**src/rtl/bus_arbiter_if.sv**
```systemverilog
// rtl/bus_arbiter_if.sv - single-port memory bus command/response bundle
interface bus_arbiter_if #(
    parameter int ADDR_W = 32,
    parameter int DATA_W = 32
);
    logic                  bus_req_o;
    logic                  bus_we_o;
    logic [ADDR_W-1:0]     bus_addr_o;
    logic [DATA_W-1:0]     bus_wdata_o;
    logic [DATA_W/8-1:0]   bus_wstrb_o;
    logic                  bus_ready_i;
    logic [DATA_W-1:0]     bus_rdata_i;

    modport master (
        output bus_req_o, bus_we_o, bus_addr_o, bus_wdata_o, bus_wstrb_o,
        input  bus_ready_i, bus_rdata_i
    );

    modport slave (
        input  bus_req_o, bus_we_o, bus_addr_o, bus_wdata_o, bus_wstrb_o,
        output bus_ready_i, bus_rdata_i
    );
endinterface

```
**src/rtl/bus_arbiter.sv**
```systemverilog
// rtl/bus_arbiter.sv - IF/MEM arbiter for a shared single-port memory bus
module bus_arbiter #(
    parameter int ADDR_W        = 32,
    parameter int DATA_W        = 32,
    parameter int MEM_BURST_MAX = 4,
    parameter int TIMEOUT_CYC   = 255
) (
    input  logic                clk,
    input  logic                rst,
    input  logic                if_req_i,
    input  logic [ADDR_W-1:0]   if_addr_i,
    input  logic                if_flush_i,
    output logic                if_done_o,
    output logic [DATA_W-1:0]   if_rdata_o,
    output logic                if_err_o,
    input  logic                mem_req_i,
    input  logic                mem_we_i,
    input  logic [ADDR_W-1:0]   mem_addr_i,
    input  logic [DATA_W-1:0]   mem_wdata_i,
    input  logic [DATA_W/8-1:0] mem_wstrb_i,
    output logic                mem_done_o,
    output logic [DATA_W-1:0]   mem_rdata_o,
    output logic                mem_err_o,
    bus_arbiter_if.master       bus,
    output logic                stallreq_if_o,
    output logic                stallreq_mem_o
);
    localparam int TCNT_W = $clog2(TIMEOUT_CYC + 1);
    localparam int STRK_W = $clog2(MEM_BURST_MAX + 1);
    localparam logic [TCNT_W-1:0] TCNT_LAST = TCNT_W'(TIMEOUT_CYC - 1);
    localparam logic [STRK_W-1:0] STRK_MAX  = STRK_W'(MEM_BURST_MAX);

    typedef enum logic [1:0] {IDLE, BUSY_IF, BUSY_MEM} state_t;

    state_t              state, state_nxt;
    logic [TCNT_W-1:0]   tcnt;
    logic [STRK_W-1:0]   streak;
    logic                discard;
    logic                if_elig;
    logic                grant_if, grant_mem;
    logic                busy, ready_evt, tout_evt, complete;

    always_ff @(posedge clk or posedge rst) begin
        if (rst) state <= IDLE;
        else     state <= state_nxt;
    end

    always_comb begin
        state_nxt   = state;
        grant_if    = 1'b0;
        grant_mem   = 1'b0;
        if_elig     = if_req_i & ~if_flush_i;
        busy        = (state != IDLE);
        ready_evt   = busy & bus.bus_ready_i;
        // Ready takes priority over a timeout landing in the same cycle.
        tout_evt    = busy & ~bus.bus_ready_i & (tcnt == TCNT_LAST);
        complete    = ready_evt | tout_evt;
        if_done_o   = 1'b0;
        if_rdata_o  = '0;
        if_err_o    = 1'b0;
        mem_done_o  = 1'b0;
        mem_rdata_o = '0;
        mem_err_o   = 1'b0;

        case (state)
            IDLE: begin
                if (mem_req_i && !(if_elig && streak == STRK_MAX)) begin
                    grant_mem = 1'b1;
                    state_nxt = BUSY_MEM;
                end else if (if_elig) begin
                    grant_if  = 1'b1;
                    state_nxt = BUSY_IF;
                end
            end
            BUSY_IF: begin
                if (complete) state_nxt = IDLE;
                // A flushed fetch still occupies the bus but its result is dropped.
                if (complete && !discard && !if_flush_i) begin
                    if_done_o  = 1'b1;
                    if_err_o   = tout_evt;
                    if_rdata_o = ready_evt ? bus.bus_rdata_i : '0;
                end
            end
            BUSY_MEM: begin
                if (complete) begin
                    state_nxt   = IDLE;
                    mem_done_o  = 1'b1;
                    mem_err_o   = tout_evt;
                    mem_rdata_o = ready_evt ? bus.bus_rdata_i : '0;
                end
            end
            default: state_nxt = IDLE;
        endcase
    end

    assign bus.bus_req_o  = busy;
    assign stallreq_if_o  = if_req_i & ~if_done_o;
    assign stallreq_mem_o = mem_req_i & ~mem_done_o;

    always_ff @(posedge clk or posedge rst) begin
        if (rst) begin
            bus.bus_we_o    <= 1'b0;
            bus.bus_addr_o  <= '0;
            bus.bus_wdata_o <= '0;
            bus.bus_wstrb_o <= '0;
        end else if (grant_mem) begin
            bus.bus_we_o    <= mem_we_i;
            bus.bus_addr_o  <= mem_addr_i;
            bus.bus_wdata_o <= mem_wdata_i;
            bus.bus_wstrb_o <= mem_wstrb_i;
        end else if (grant_if) begin
            bus.bus_we_o    <= 1'b0;
            bus.bus_addr_o  <= if_addr_i;
            bus.bus_wdata_o <= '0;
            bus.bus_wstrb_o <= '1;
        end
    end

    always_ff @(posedge clk or posedge rst) begin
        if (rst)                               tcnt <= '0;
        else if (grant_mem || grant_if)        tcnt <= '0;
        else if (busy && !bus.bus_ready_i)     tcnt <= tcnt + 1'b1;
    end

    // Counts MEM grants that jumped ahead of a waiting IF request.
    always_ff @(posedge clk or posedge rst) begin
        if (rst) begin
            streak <= '0;
        end else if (grant_mem) begin
            if (!if_elig)                streak <= '0;
            else if (streak != STRK_MAX) streak <= streak + 1'b1;
        end else if (grant_if) begin
            streak <= '0;
        end
    end

    always_ff @(posedge clk or posedge rst) begin
        if (rst)                                 discard <= 1'b0;
        else if (busy && state_nxt == IDLE)      discard <= 1'b0;
        else if (state == BUSY_IF && if_flush_i) discard <= 1'b1;
    end
endmodule

```
**src/flat_wrapper.sv**
```systemverilog
// flat-port wrapper written by rule: the top's interface ports become plain ports
module bus_arbiter_flat 
#(
    parameter int ADDR_W        = 32,
    parameter int DATA_W        = 32,
    parameter int MEM_BURST_MAX = 4,
    parameter int TIMEOUT_CYC   = 255
)
  (clk, rst, if_req_i, if_addr_i, if_flush_i, if_done_o, if_rdata_o, if_err_o, mem_req_i, mem_we_i, mem_addr_i, mem_wdata_i, mem_wstrb_i, mem_done_o, mem_rdata_o, mem_err_o, stallreq_if_o, stallreq_mem_o, bus_bus_req_o, bus_bus_we_o, bus_bus_addr_o, bus_bus_wdata_o, bus_bus_wstrb_o, bus_bus_ready_i, bus_bus_rdata_i);
  bus_arbiter_if #(.ADDR_W(ADDR_W), .DATA_W(DATA_W)) bus_i ();
  input  logic clk;
  input  logic rst;
  input  logic if_req_i;
  input  logic [ADDR_W-1:0] if_addr_i;
  input  logic if_flush_i;
  output logic if_done_o;
  output logic [DATA_W-1:0] if_rdata_o;
  output logic if_err_o;
  input  logic mem_req_i;
  input  logic mem_we_i;
  input  logic [ADDR_W-1:0] mem_addr_i;
  input  logic [DATA_W-1:0] mem_wdata_i;
  input  logic [DATA_W/8-1:0] mem_wstrb_i;
  output logic mem_done_o;
  output logic [DATA_W-1:0] mem_rdata_o;
  output logic mem_err_o;
  output logic stallreq_if_o;
  output logic stallreq_mem_o;
  output wire logic [$bits(bus_i.bus_req_o)-1:0] bus_bus_req_o;
  output wire logic [$bits(bus_i.bus_we_o)-1:0] bus_bus_we_o;
  output wire logic [$bits(bus_i.bus_addr_o)-1:0] bus_bus_addr_o;
  output wire logic [$bits(bus_i.bus_wdata_o)-1:0] bus_bus_wdata_o;
  output wire logic [$bits(bus_i.bus_wstrb_o)-1:0] bus_bus_wstrb_o;
  input wire logic [$bits(bus_i.bus_ready_i)-1:0] bus_bus_ready_i;
  input wire logic [$bits(bus_i.bus_rdata_i)-1:0] bus_bus_rdata_i;
  assign bus_bus_req_o = bus_i.bus_req_o;
  assign bus_bus_we_o = bus_i.bus_we_o;
  assign bus_bus_addr_o = bus_i.bus_addr_o;
  assign bus_bus_wdata_o = bus_i.bus_wdata_o;
  assign bus_bus_wstrb_o = bus_i.bus_wstrb_o;
  assign bus_i.bus_ready_i = bus_bus_ready_i;
  assign bus_i.bus_rdata_i = bus_bus_rdata_i;
  bus_arbiter #(.ADDR_W(ADDR_W), .DATA_W(DATA_W), .MEM_BURST_MAX(MEM_BURST_MAX), .TIMEOUT_CYC(TIMEOUT_CYC)) u_core (.clk(clk), .rst(rst), .if_req_i(if_req_i), .if_addr_i(if_addr_i), .if_flush_i(if_flush_i), .if_done_o(if_done_o), .if_rdata_o(if_rdata_o), .if_err_o(if_err_o), .mem_req_i(mem_req_i), .mem_we_i(mem_we_i), .mem_addr_i(mem_addr_i), .mem_wdata_i(mem_wdata_i), .mem_wstrb_i(mem_wstrb_i), .mem_done_o(mem_done_o), .mem_rdata_o(mem_rdata_o), .mem_err_o(mem_err_o), .bus(bus_i), .stallreq_if_o(stallreq_if_o), .stallreq_mem_o(stallreq_mem_o));
endmodule
```
**config.mk**
```make
export PLATFORM = asap7
export DESIGN_NAME = bus_arbiter_flat
export DESIGN_NICKNAME = d
export VERILOG_FILES = /design/src/rtl/bus_arbiter_if.sv /design/src/rtl/bus_arbiter.sv /design/src/flat_wrapper.sv
export SDC_FILE = /design/constraint.sdc
export NUM_CORES = 1
export LEC_CHECK = 0
export BUFFER_PORTS_ARGS = -buffer_cell BUFx2_ASAP7_75t_R
export CELL_PAD_IN_SITES_DETAIL_PLACEMENT = 1
export CELL_PAD_IN_SITES_GLOBAL_PLACEMENT = 1
export CORE_MARGIN = 1
export CORE_UTILIZATION = 39
export CORNER = BC
export CTS_BUF_LIST = BUFx16f_ASAP7_75t_R
export DETAILED_ROUTE_END_ITERATION = 8
export GPL_TIMING_DRIVEN = 1
export PLACE_DENSITY = 0.89
export SYNTH_ARGS = -nofsm -noshare
export SYNTH_HDL_FRONTEND = slang
export SYNTH_SLANG_ARGS = --single-unit
```
**constraint.sdc**
```tcl
# times in ps, capacitances in fF
create_clock -name clk -period 560 [get_ports clk]
set_input_delay 56 -clock clk [delete_from_list [all_inputs] [get_ports clk]]
set_output_delay 56 -clock clk [all_outputs]
set_load 1 [all_outputs]
```
Word level (Yosys, flattened, before mapping)
Index checks and enable logic that the tools add are counted.
Widths: inputs -> output; s select.
{ "word_totals": {"word_cells": 85, "out_inout_bits": 140, "reg_bits": 83, "input_bits": 139} }
{ "classes": {"n_addsub": 2, "muxes": 38, "n_eq_ne": 6, "n_bitwise": 11, "reduce_logical": 20} }
{ "op_table": {"columns": ["op", "count"], "rows": [
  ["$mux 32", 9],
  ["$mux 1", 17],
  ["$mux 8", 2],
  ["$mux 3", 4],
  ["$add 8x1->8 const B", 1],
  ["$eq 8x8->1 const B", 1],
  ["$mux 4", 2],
  ["$reduce_bool 2->1", 4],
  ["$logic_and 1x1->1", 7],
  ["$and 1x1->1", 6],
  ["$mux 2", 3],
  ["$ne 3x3->1 const B", 2],
  ["$logic_not 1->1", 4],
  ["$logic_not 2->1", 2],
  ["$not 1->1", 4],
  ["$pmux 2 s2", 1],
  ["$add 3x1->3 const B", 1],
  ["$eq 3x3->1 const B", 1],
  ["$eq 2x1->1 const B", 1],
  ["$eq 2x2->1 const B", 1],
  ["$reduce_and 2->1", 1],
  ["$reduce_or 2->1", 1],
  ["$logic_or 1x1->1", 1],
  ["$or 1x1->1", 1]
]} }

Depth between registers and ports, before layout
Gate-level depths: netlist of run 1.
{ "logic_depth": {"depth_word": 10, "ltp_mapped": 7, "ltp_nobuf": 5} }

Worst setup path before layout of run 1
Ideal clock, no wire load.
{ "synth_path": {"path_kind": "input port to output port", "start": "input port if_flush_i", "end": "output port if_rdata_o[10]", "path_buffers": 2, "cell_stages": 6, "slack_ps": 329.5, "arrival_ps": 174.5, "required_time_ps": 504.0, "cell_sequence": "BUFx3 > INVx1 > AND4x1 > AND3x1 > BUFx2 > AND2x2"} }
{ "synth_between": {"elab_chain_cells": 4} }
{ "synth_lines": {"columns": ["item", "line_no", "text"], "rows": [
  ["start: declaration", "flat_wrapper.sv:15", "input logic if_flush_i;"],
  ["$logic_not 1->1", "bus_arbiter.sv:78", "if (complete && !discard && !if_flush_i) begin"],
  ["$logic_and 1x1->1", "bus_arbiter.sv:78", null],
  ["$mux 32", "bus_arbiter.sv:78", null],
  ["$mux 32", "bus_arbiter.sv:65", "case (state)"],
  ["end: declaration", "flat_wrapper.sv:17", "output logic [DATA_W-1:0] if_rdata_o;"]
]} }
No other way between the ends.

Worst setup path after layout of run 1
{ "layout_path": {"start": "register u_core.state[0]", "end": "output port if_rdata_o[8]"} }
{ "layout_between": {"elab_chain_cells": 8, "word_cells_on_any_way": 11, "cone_classes": "eq/ne: 1; mux: 3; bitwise: 4; reduce/logical: 3"} }
{ "layout_lines": {"columns": ["item", "line_no", "text"], "rows": [
  ["start: declaration", "bus_arbiter.sv:35", "state_t state, state_nxt;"],
  ["start signal: assignment", "bus_arbiter.sv:45", "else state <= state_nxt;"],
  ["$reduce_bool 2->1", "bus_arbiter.sv:53", "busy = (state != IDLE);"],
  ["$and 1x1->1 (2 in series)", "bus_arbiter.sv:56", "tout_evt = busy & ~bus.bus_ready_i & (tcnt == TCNT_LAST);"],
  ["$or 1x1->1", "bus_arbiter.sv:57", "complete = ready_evt | tout_evt;"],
  ["$logic_and 1x1->1 (2 in series)", "bus_arbiter.sv:78", null],
  ["$mux 32", "bus_arbiter.sv:78", null],
  ["$mux 32 *", "bus_arbiter.sv:65", null]
]} }
Mark *: on every way between the ends. The rest lies on a longest branch, timed or not.

==> impl_results.md, run 1 <==
* CTS tree: built
* Final WS setup at 124 ps
* I/O pins at 279
* Area delta synth->final at 37.5%
* H-tree depth at 3
* Die width at 15.6 µm
* Slew margin rel. at 36.7%
* Layout cell share with drive strength beyond 1 at 46.5%
* Final Util at 54.2%
* Initial Util at 39.5%
* Switching share of total power at 37.3%
* Pin count of the biggest net entering global routing at 50
* Worst setup EP type: output port
* Crit-path max FO at 40
* Post-synthesis sequential area ratio at 43.6%
* Total power draw at 0.00125 W
* CP max-delay cell: AND3x1
* Top cell by count, worst path: AND2x2
* Fin nets at 1009
* CP cell instances: AND2x2, INVx2, AND3x1, AND2x2, BUFx2
* Die ar. at 244 µm²
* Final hold slack at 28.7 ps
* Number of buffers created by CTS at 9
* P per Cell Area at 12600 mW/mm²
* Ant diodes at 0
* Worst path buffer plus inverter count at 2
* Post-route setup TNS at 0 ps
* # resized after CTS at 0
* Unrepaired setup endpoints after global routing: no
* Final-report hold violation count at 0
* Detailed Routing Iterations Pass 1 at 3
* Most common cell after layout, fill and taps aside: BUFx2
* Hold Crit Class: primary input to flip-flop
* Run status: completed
* Top Family by Delay on Critical Path: simple AND/OR/NAND/NOR gates
* Yosys warning count at 1
* Slew @ Worst Pin at 202 ps
* DP HPWL at 1640 µm
* Post-route ant nets at 0
* Worst-Skew Late Latency at 38 ps
* Row count at 50
* Core area at 183 µm²
* Pre-CTS setup slack at 171 ps
* Tcrit/Tclk final at 77.8%
* Setup Buffers After CTS at 0
* Share of power burned in registers at 31.7%
* Fin. max-slew vios at 0
* Vias at 6293
* Placer congestion estimate at 0.563
* CP Data Arrival Time at 380 ps
* Final Skew at 2.74 ps
* Post-Synthesis Mean Instance Area at 0.134 µm²
* Clk pwr share at 21.1%
* Clock sinks at 83
* CTS max path bufs at 2
* Flops & latches, synth at 83
* Port bufs at 278
* # DRC at 0
* Setup CP Type: flip-flop to output port
* CP startpoint kind: flip-flop
* Worst VDD drop at 2950 µV
* Min Tclk post-route at 436 ps
* Total wire length at 2120 µm
* Syn Inst Count at 540
* P_int at 0.000782 W
* Total track usage at 10.4%
* Leak pwr at 49.7 nW
* Initial DRC Count at 103
* # hold bufs at CTS at 0
* Comb power frac at 47.2%
* Die height at 15.6 µm
* Vias in the first global route at 6290
* DR WL/cell at 2.18 µm
* Worst endpoint required time at 504 ps
* Most frequent cells in the layout: BUFx2 (278), INVx1 (114), DFFASRHQNx1 (83), TIEHIx1 (83), AND2x2 (74)
* Max-Cap Viols at 0
* Via-to-Cell Ratio at 6.45
* Clock-pin transition on the worst setup and hold timing paths at 11 ps
* Max incr delay on CP at 81 ps
* Overflow after GRT at 0
* Clock root buffer: BUFx16f
* Count of cell types in the netlist at 32
* Mapped cell area at 72.2 µm²
* Fmax at 2300 MHz
* First-pass GRT wire length at 3230 µm
* NetSw at 0.000466 W
* Number of setup violations in the final report at 0
## power groups by stage
| stage | clock [W] | combinational, W | sequential (W) |
|---|---|---|---|
| floorplan | 0 | 0.000437 | 0.000394 |
| global placement | 0 | 0.000587 | 0.000398 |
| detailed placement | 0 | 0.000593 | 0.000399 |
| CTS | 0.000266 | 0.000594 | 0.000396 |
| global route | 0.000273 | 0.000620 | 0.000400 |
| finish | 0.000264 | 0.000590 | 0.000395 |
## metrics by stage
stage,instance area [µm²],std cells
global route,99.3,975
floorplan,75.8,622
detailed placement,95.3,959
global placement,95.3,959
finish,99.3,975
CTS,99.3,975
## synth_stat cells
cell / n / area, µm²
INVx1: 115 / 5.03
DFFASRHQNx1: 83 / 31.5
AND2x2: 74 / 6.47
AND4x1: 35 / 3.57
OAI21x1: 34 / 3.97
AOI21x1: 33 / 3.85
OR4x1: 33 / 3.37
BUFx2: 27 / 1.97
AO22x2: 20 / 2.92
AO22x1: 13 / 1.71
BUFx3: 12 / 1.05
AND3x1: 10 / 0.875
AO21x1: 7 / 0.612
NAND2x1: 6 / 0.525
AOI22x1: 4 / 0.583
NOR2x1: 4 / 0.350
OR5x1: 4 / 0.467
BUFx6f: 3 / 0.437
INVx2: 3 / 0.175
OA21x2: 3 / 0.306
XOR2x2: 3 / 0.481
AO32x1: 2 / 0.233
BUFx12f: 2 / 0.525
OR3x1: 2 / 0.175
AND3x2: 1 / 0.102
AND5x1: 1 / 0.117
AO211x2: 1 / 0.233
BUFx4f: 1 / 0.117
NAND3x2: 1 / 0.292
OA211x2: 1 / 0.117
OR2x2: 1 / 0.0875
TIEHIx1: 1 / 0.0437
## per-layer routing
metal  part of all wire (%)  up-vias  routed length, µm  global-route usage [%]
M1                        -     2361                  -                       -
M2                       33     3272                696                    20.1
M3                       46      422                970                    20.5
M4                      9.1      238                193                    3.75
M5                       12        0                261                    7.25
M6                        0        0                  0                       0
M7                        0        -                  0                       0
## path summary, 6_finish.rpt
| path | from | end | slack [ps] | cells past startpoint |
|---|---|---|---|---|
| max | u_core.state[0]$_DFF_PP0_ | if_rdata_o[8] | 124 | 5 |
| min | mem_wdata_i[30] | u_core.bus.bus_wdata_o[30]$_DFFE_PP0P_ | 29 | 2 |
| max reg2reg | u_core.streak[0]$_DFFE_PP0P_ | u_core.bus.bus_addr_o[27]$_DFFE_PP0P_ | 240 | 5 |
| min reg2reg | u_core.bus.bus_wstrb_o[2]$_DFFE_PP0P_ | u_core.bus.bus_wstrb_o[2]$_DFFE_PP0P_ | 39 | 1 |
| max in group asynchronous | rst | u_core.bus.bus_wdata_o[21]$_DFFE_PP0P_ | 415 | 3 |
| min in group asynchronous | rst | u_core.bus.bus_wdata_o[29]$_DFFE_PP0P_ | 37 | 2 |
## cells by family after synthesis
| logic type | share of synthesized area [%] |
|---|---|
| other | 0.0606 |
| xor gates and xnor gates | 0.666 |
| buffers and inverters | 12.9 |
| AOI/OAI and AO/OA | 20.1 |
| DFF | 43.6 |
| and+or+nand+nor | 22.7 |
## cell type report
cell class	count	area, µm²
Clock buffer	9	2.89
Clock inverter	7	1.12
Fill cell	1378	83.7
Inverter	118	5.22
Multi-Input combinational cell	293	31.4
Sequential cell	83	31.5
Tap cell	100	2.92
Tie cell	83	3.63
Timing Repair Buffer	282	20.6
## registers in the layout, summed over array words and instances (netlist names)
register	cells
u_core.bus.bus_addr_o	32
u_core.bus.bus_wdata_o	32
u_core.bus.bus_we_o	1
u_core.bus.bus_wstrb_o	4
u_core.discard	1
u_core.state	2
u_core.streak	3
u_core.tcnt	8
No activity file was read; power rests on OpenSTA's default activity.
==> run 2, diff against run 1 <==
--- a/config.mk
+++ b/config.mk
@@ -9,12 +9,12 @@
 export CELL_PAD_IN_SITES_DETAIL_PLACEMENT = 1
 export CELL_PAD_IN_SITES_GLOBAL_PLACEMENT = 1
 export CORE_MARGIN = 1
-export CORE_UTILIZATION = 39
+export CORE_UTILIZATION = 32
 export CORNER = BC
 export CTS_BUF_LIST = BUFx16f_ASAP7_75t_R
 export DETAILED_ROUTE_END_ITERATION = 8
 export GPL_TIMING_DRIVEN = 1
-export PLACE_DENSITY = 0.89
+export PLACE_DENSITY = 0.79
 export SYNTH_ARGS = -nofsm -noshare
 export SYNTH_HDL_FRONTEND = slang
 export SYNTH_SLANG_ARGS = --single-unit
==> constraint.sdc (replaced) <==
# times in ps, capacitances in fF
create_clock -name clk -period 380 [get_ports clk]
set_input_delay 38 -clock clk [delete_from_list [all_inputs] [get_ports clk]]
set_output_delay 38 -clock clk [all_outputs]
set_load 1 [all_outputs]
==> run 2 against run 1 <==
- wire length up 1.3%
- via count up 1.0%
- non-clock buffer count increased by 2
- sequential power up 47%
- hold slack lost 19 ps
- critical path type unchanged
- critical endpoint is now if_rdata_o[30]
- largest cell class unchanged
==> impl_results.md, run 2 (synthesis gave the netlist of run 1 again) <==
* Run status: completed (unchanged)
* # DRC at 0 (unchanged)
* Most frequent cells in the layout: BUFx2 (278), INVx1 (114), DFFASRHQNx1 (83), TIEHIx1 (83), AND2x2 (74) (unchanged)
* DR WL/cell at 2.18 µm (about the same)
* Reg-to-reg endpoint: u_core.bus.bus_addr_o[22]$_DFFE_PP0P_ (was u_core.bus.bus_addr_o[27]$_DFFE_PP0P_)
* Hold endpoint: u_core.bus.bus_wdata_o[1]$_DFFE_PP0P_ (was u_core.bus.bus_wdata_o[30]$_DFFE_PP0P_)
* # hold bufs at CTS at 0 (unchanged)
* Vias at 6357 (was 6293)
* R2r setup slk at 107 ps (was 240 ps)
* Via-to-Cell Ratio at 6.44 (was 6.45)
* Leak pwr at 50.1 nW (was 49.7 nW)
* First-pass GRT wire length at 3250 µm (was 3230 µm)
* Min Tclk post-route at 303 ps
* Layout cell share with drive strength beyond 1 at 46.6% (was 46.5%)
* Worst setup EP type: output port (unchanged)
* Fin nets at 1011 (was 1009)
* Die width at 17.0 µm (was 15.6 µm)
* # resized after CTS at 0 (unchanged)
* Ant diodes at 0 (unchanged)
* Hold Crit Class: primary input to flip-flop (unchanged)
* Total wire length at 2150 µm (was 2120 µm)
* Setup Buffers After CTS at 0 (unchanged)
* Number of buffers created by CTS at 9 (unchanged)
* Post-route setup TNS at 0 ps (unchanged)
* Worst VDD drop at 4130 µV (was 2950 µV)
* Hold Crit Depth at 2 (unchanged)
* Fmax at 3290 MHz
* CTS tree: built (unchanged)
* Final hold slack at 9.96 ps (was 28.7 ps)
* P per Cell Area at 18500 mW/mm² (was 12600 mW/mm²)
* Total power draw at 0.00185 W (was 0.00125 W)
* Worst endpoint required time at 342 ps (was 504 ps)
* Clock root buffer: BUFx16f (unchanged)
* Pin count of the biggest net entering global routing at 84 (was 50)
* Area delta synth->final at 39.0% (was 37.5%)
* Final Util at 45.2% (was 54.2%)
* Die height at 17.0 µm (was 15.6 µm)
* Initial Util at 32.5% (was 39.5%)
* Crit-path max FO at 35 (was 40)
* Final Skew at 3.44 ps (was 2.74 ps)
* Max-Cap Viols at 0 (unchanged)
* Post-route ant nets at 0 (unchanged)
* Final-report hold violation count at 0 (unchanged)
* Total track usage at 8.87% (was 10.4%)
* Unrepaired setup endpoints after global routing: no (unchanged)
* CTS max path bufs at 2 (unchanged)
* Detailed Routing Iterations Pass 1 at 4 (was 3)
* Most common cell after layout, fill and taps aside: BUFx2 (unchanged)
* Worst-Skew Late Latency at 39 ps (was 38 ps)
* Vias in the first global route at 6259 (was 6290)
* Slew margin rel. at 30.8% (was 36.7%)
* Clock sinks at 83 (unchanged)
* Setup CP Type: flip-flop to output port (unchanged)
* Port bufs at 278 (unchanged)
* Placer congestion estimate at 0.558 (was 0.563)
* Row count at 55 (was 50)
* DP HPWL at 1600 µm (was 1640 µm)
* CP Data Arrival Time at 265 ps (was 380 ps)
* H-tree depth at 3 (unchanged)
* I/O pins at 279 (unchanged)
* Overflow after GRT at 0 (unchanged)
* Reg2Reg Depth at 6 (was 5)
* Tcrit/Tclk final at 79.9%
* Die ar. at 290 µm² (was 244 µm²)
* CP startpoint kind: flip-flop (unchanged)
* Number of setup violations in the final report at 0 (unchanged)
* Hold wc startpoint: mem_wdata_i[1] (was mem_wdata_i[30])
* FF-to-FF Start: u_core.state[0]$_DFF_PP0_ (was u_core.streak[0]$_DFFE_PP0P_)
* Largest registers: u_core.bus.bus_addr_o x32, u_core.bus.bus_wdata_o x32, u_core.tcnt x8 (unchanged)
* Clock-pin transition on the worst setup and hold timing paths at 12 ps (was 11 ps)
* Initial DRC Count at 105 (was 103)
* Slew @ Worst Pin at 222 ps (was 202 ps)
* Filler cell count at 1537 (was 1378)
* Core area at 222 µm² (was 183 µm²)
* Fin. max-slew vios at 0 (unchanged)
-- run 2: cell count changes in the layout (fill, tap and decap cells not counted) --
cell / delta
CKINVDCx6p67: +3
BUFx6f: +2
INVx5: -2
CKINVDCx5p33: -1
-- run 2: worst max path at each step --
stage                                    start              to  slack (ps)  cells past startpoint
finish               u_core.state[0]$_DFF_PP0_  if_rdata_o[30]          77                      6
global route         u_core.state[0]$_DFF_PP0_  if_rdata_o[28]          62                      6
CTS                  u_core.state[0]$_DFF_PP0_  if_rdata_o[30]          68                      6
detailed placement                  if_flush_i  if_rdata_o[30]         103                      7
global placement                    if_flush_i  if_rdata_o[28]         107                      7
floorplan           u_core.tcnt[2]$_DFFE_PP0P_   stallreq_if_o         174                      4
-- run 2: area by class of cell --
cell class	count	area [µm²]	share of cell area (%)
clock buffer	9	2.89	2.88
clock inverter	7	1.65	1.64
inverter	118	5.22	5.20
multi-input combinational	293	31.4	31.3
sequential	83	31.5	31.3
tap	110	3.21	3.20
tie	83	3.63	3.62
timing repair buffer	284	20.9	20.8
-- run 2: routing by layer --
metal / wire (µm) / vias up / global-route usage (%)
M1: - / 2365 / -
M2: 724 / 3350 / 18.7
M3: 981 / 445 / 17.2
M4: 232 / 197 / 3.03
M5: 212 / 0 / 4.85
M6: 0 / 0 / 0
M7: 0 / - / 0
-- run 2: worst max-delay path: stages, from the launching register on --
cell and delay (ps):
DFFASRHQNx1 59, AND2x2 27, INVx2 34, AND3x1 28, BUFx3 26, AND2x2 24, BUFx2 14
-- run 2: power by group --
group	total, W	switching, W	internal, W
sequential	0.000582	0.0000590	0.000523
clock	0.000400	0.000168	0.000232
combinational	0.000871	0.000468	0.000403
total	0.00185	0.000695	0.00116
-- run 2: per-stage QoR --
stage,std cells,setup slack (ps),cell area [µm²]
6_report,987,76.5,100
5_1_grt,987,61.7,100
4_1_cts,987,68.4,100
2_1_floorplan,622,174,75.8
3_3_place_gp,971,107,95.8
3_5_place_dp,971,103,95.8
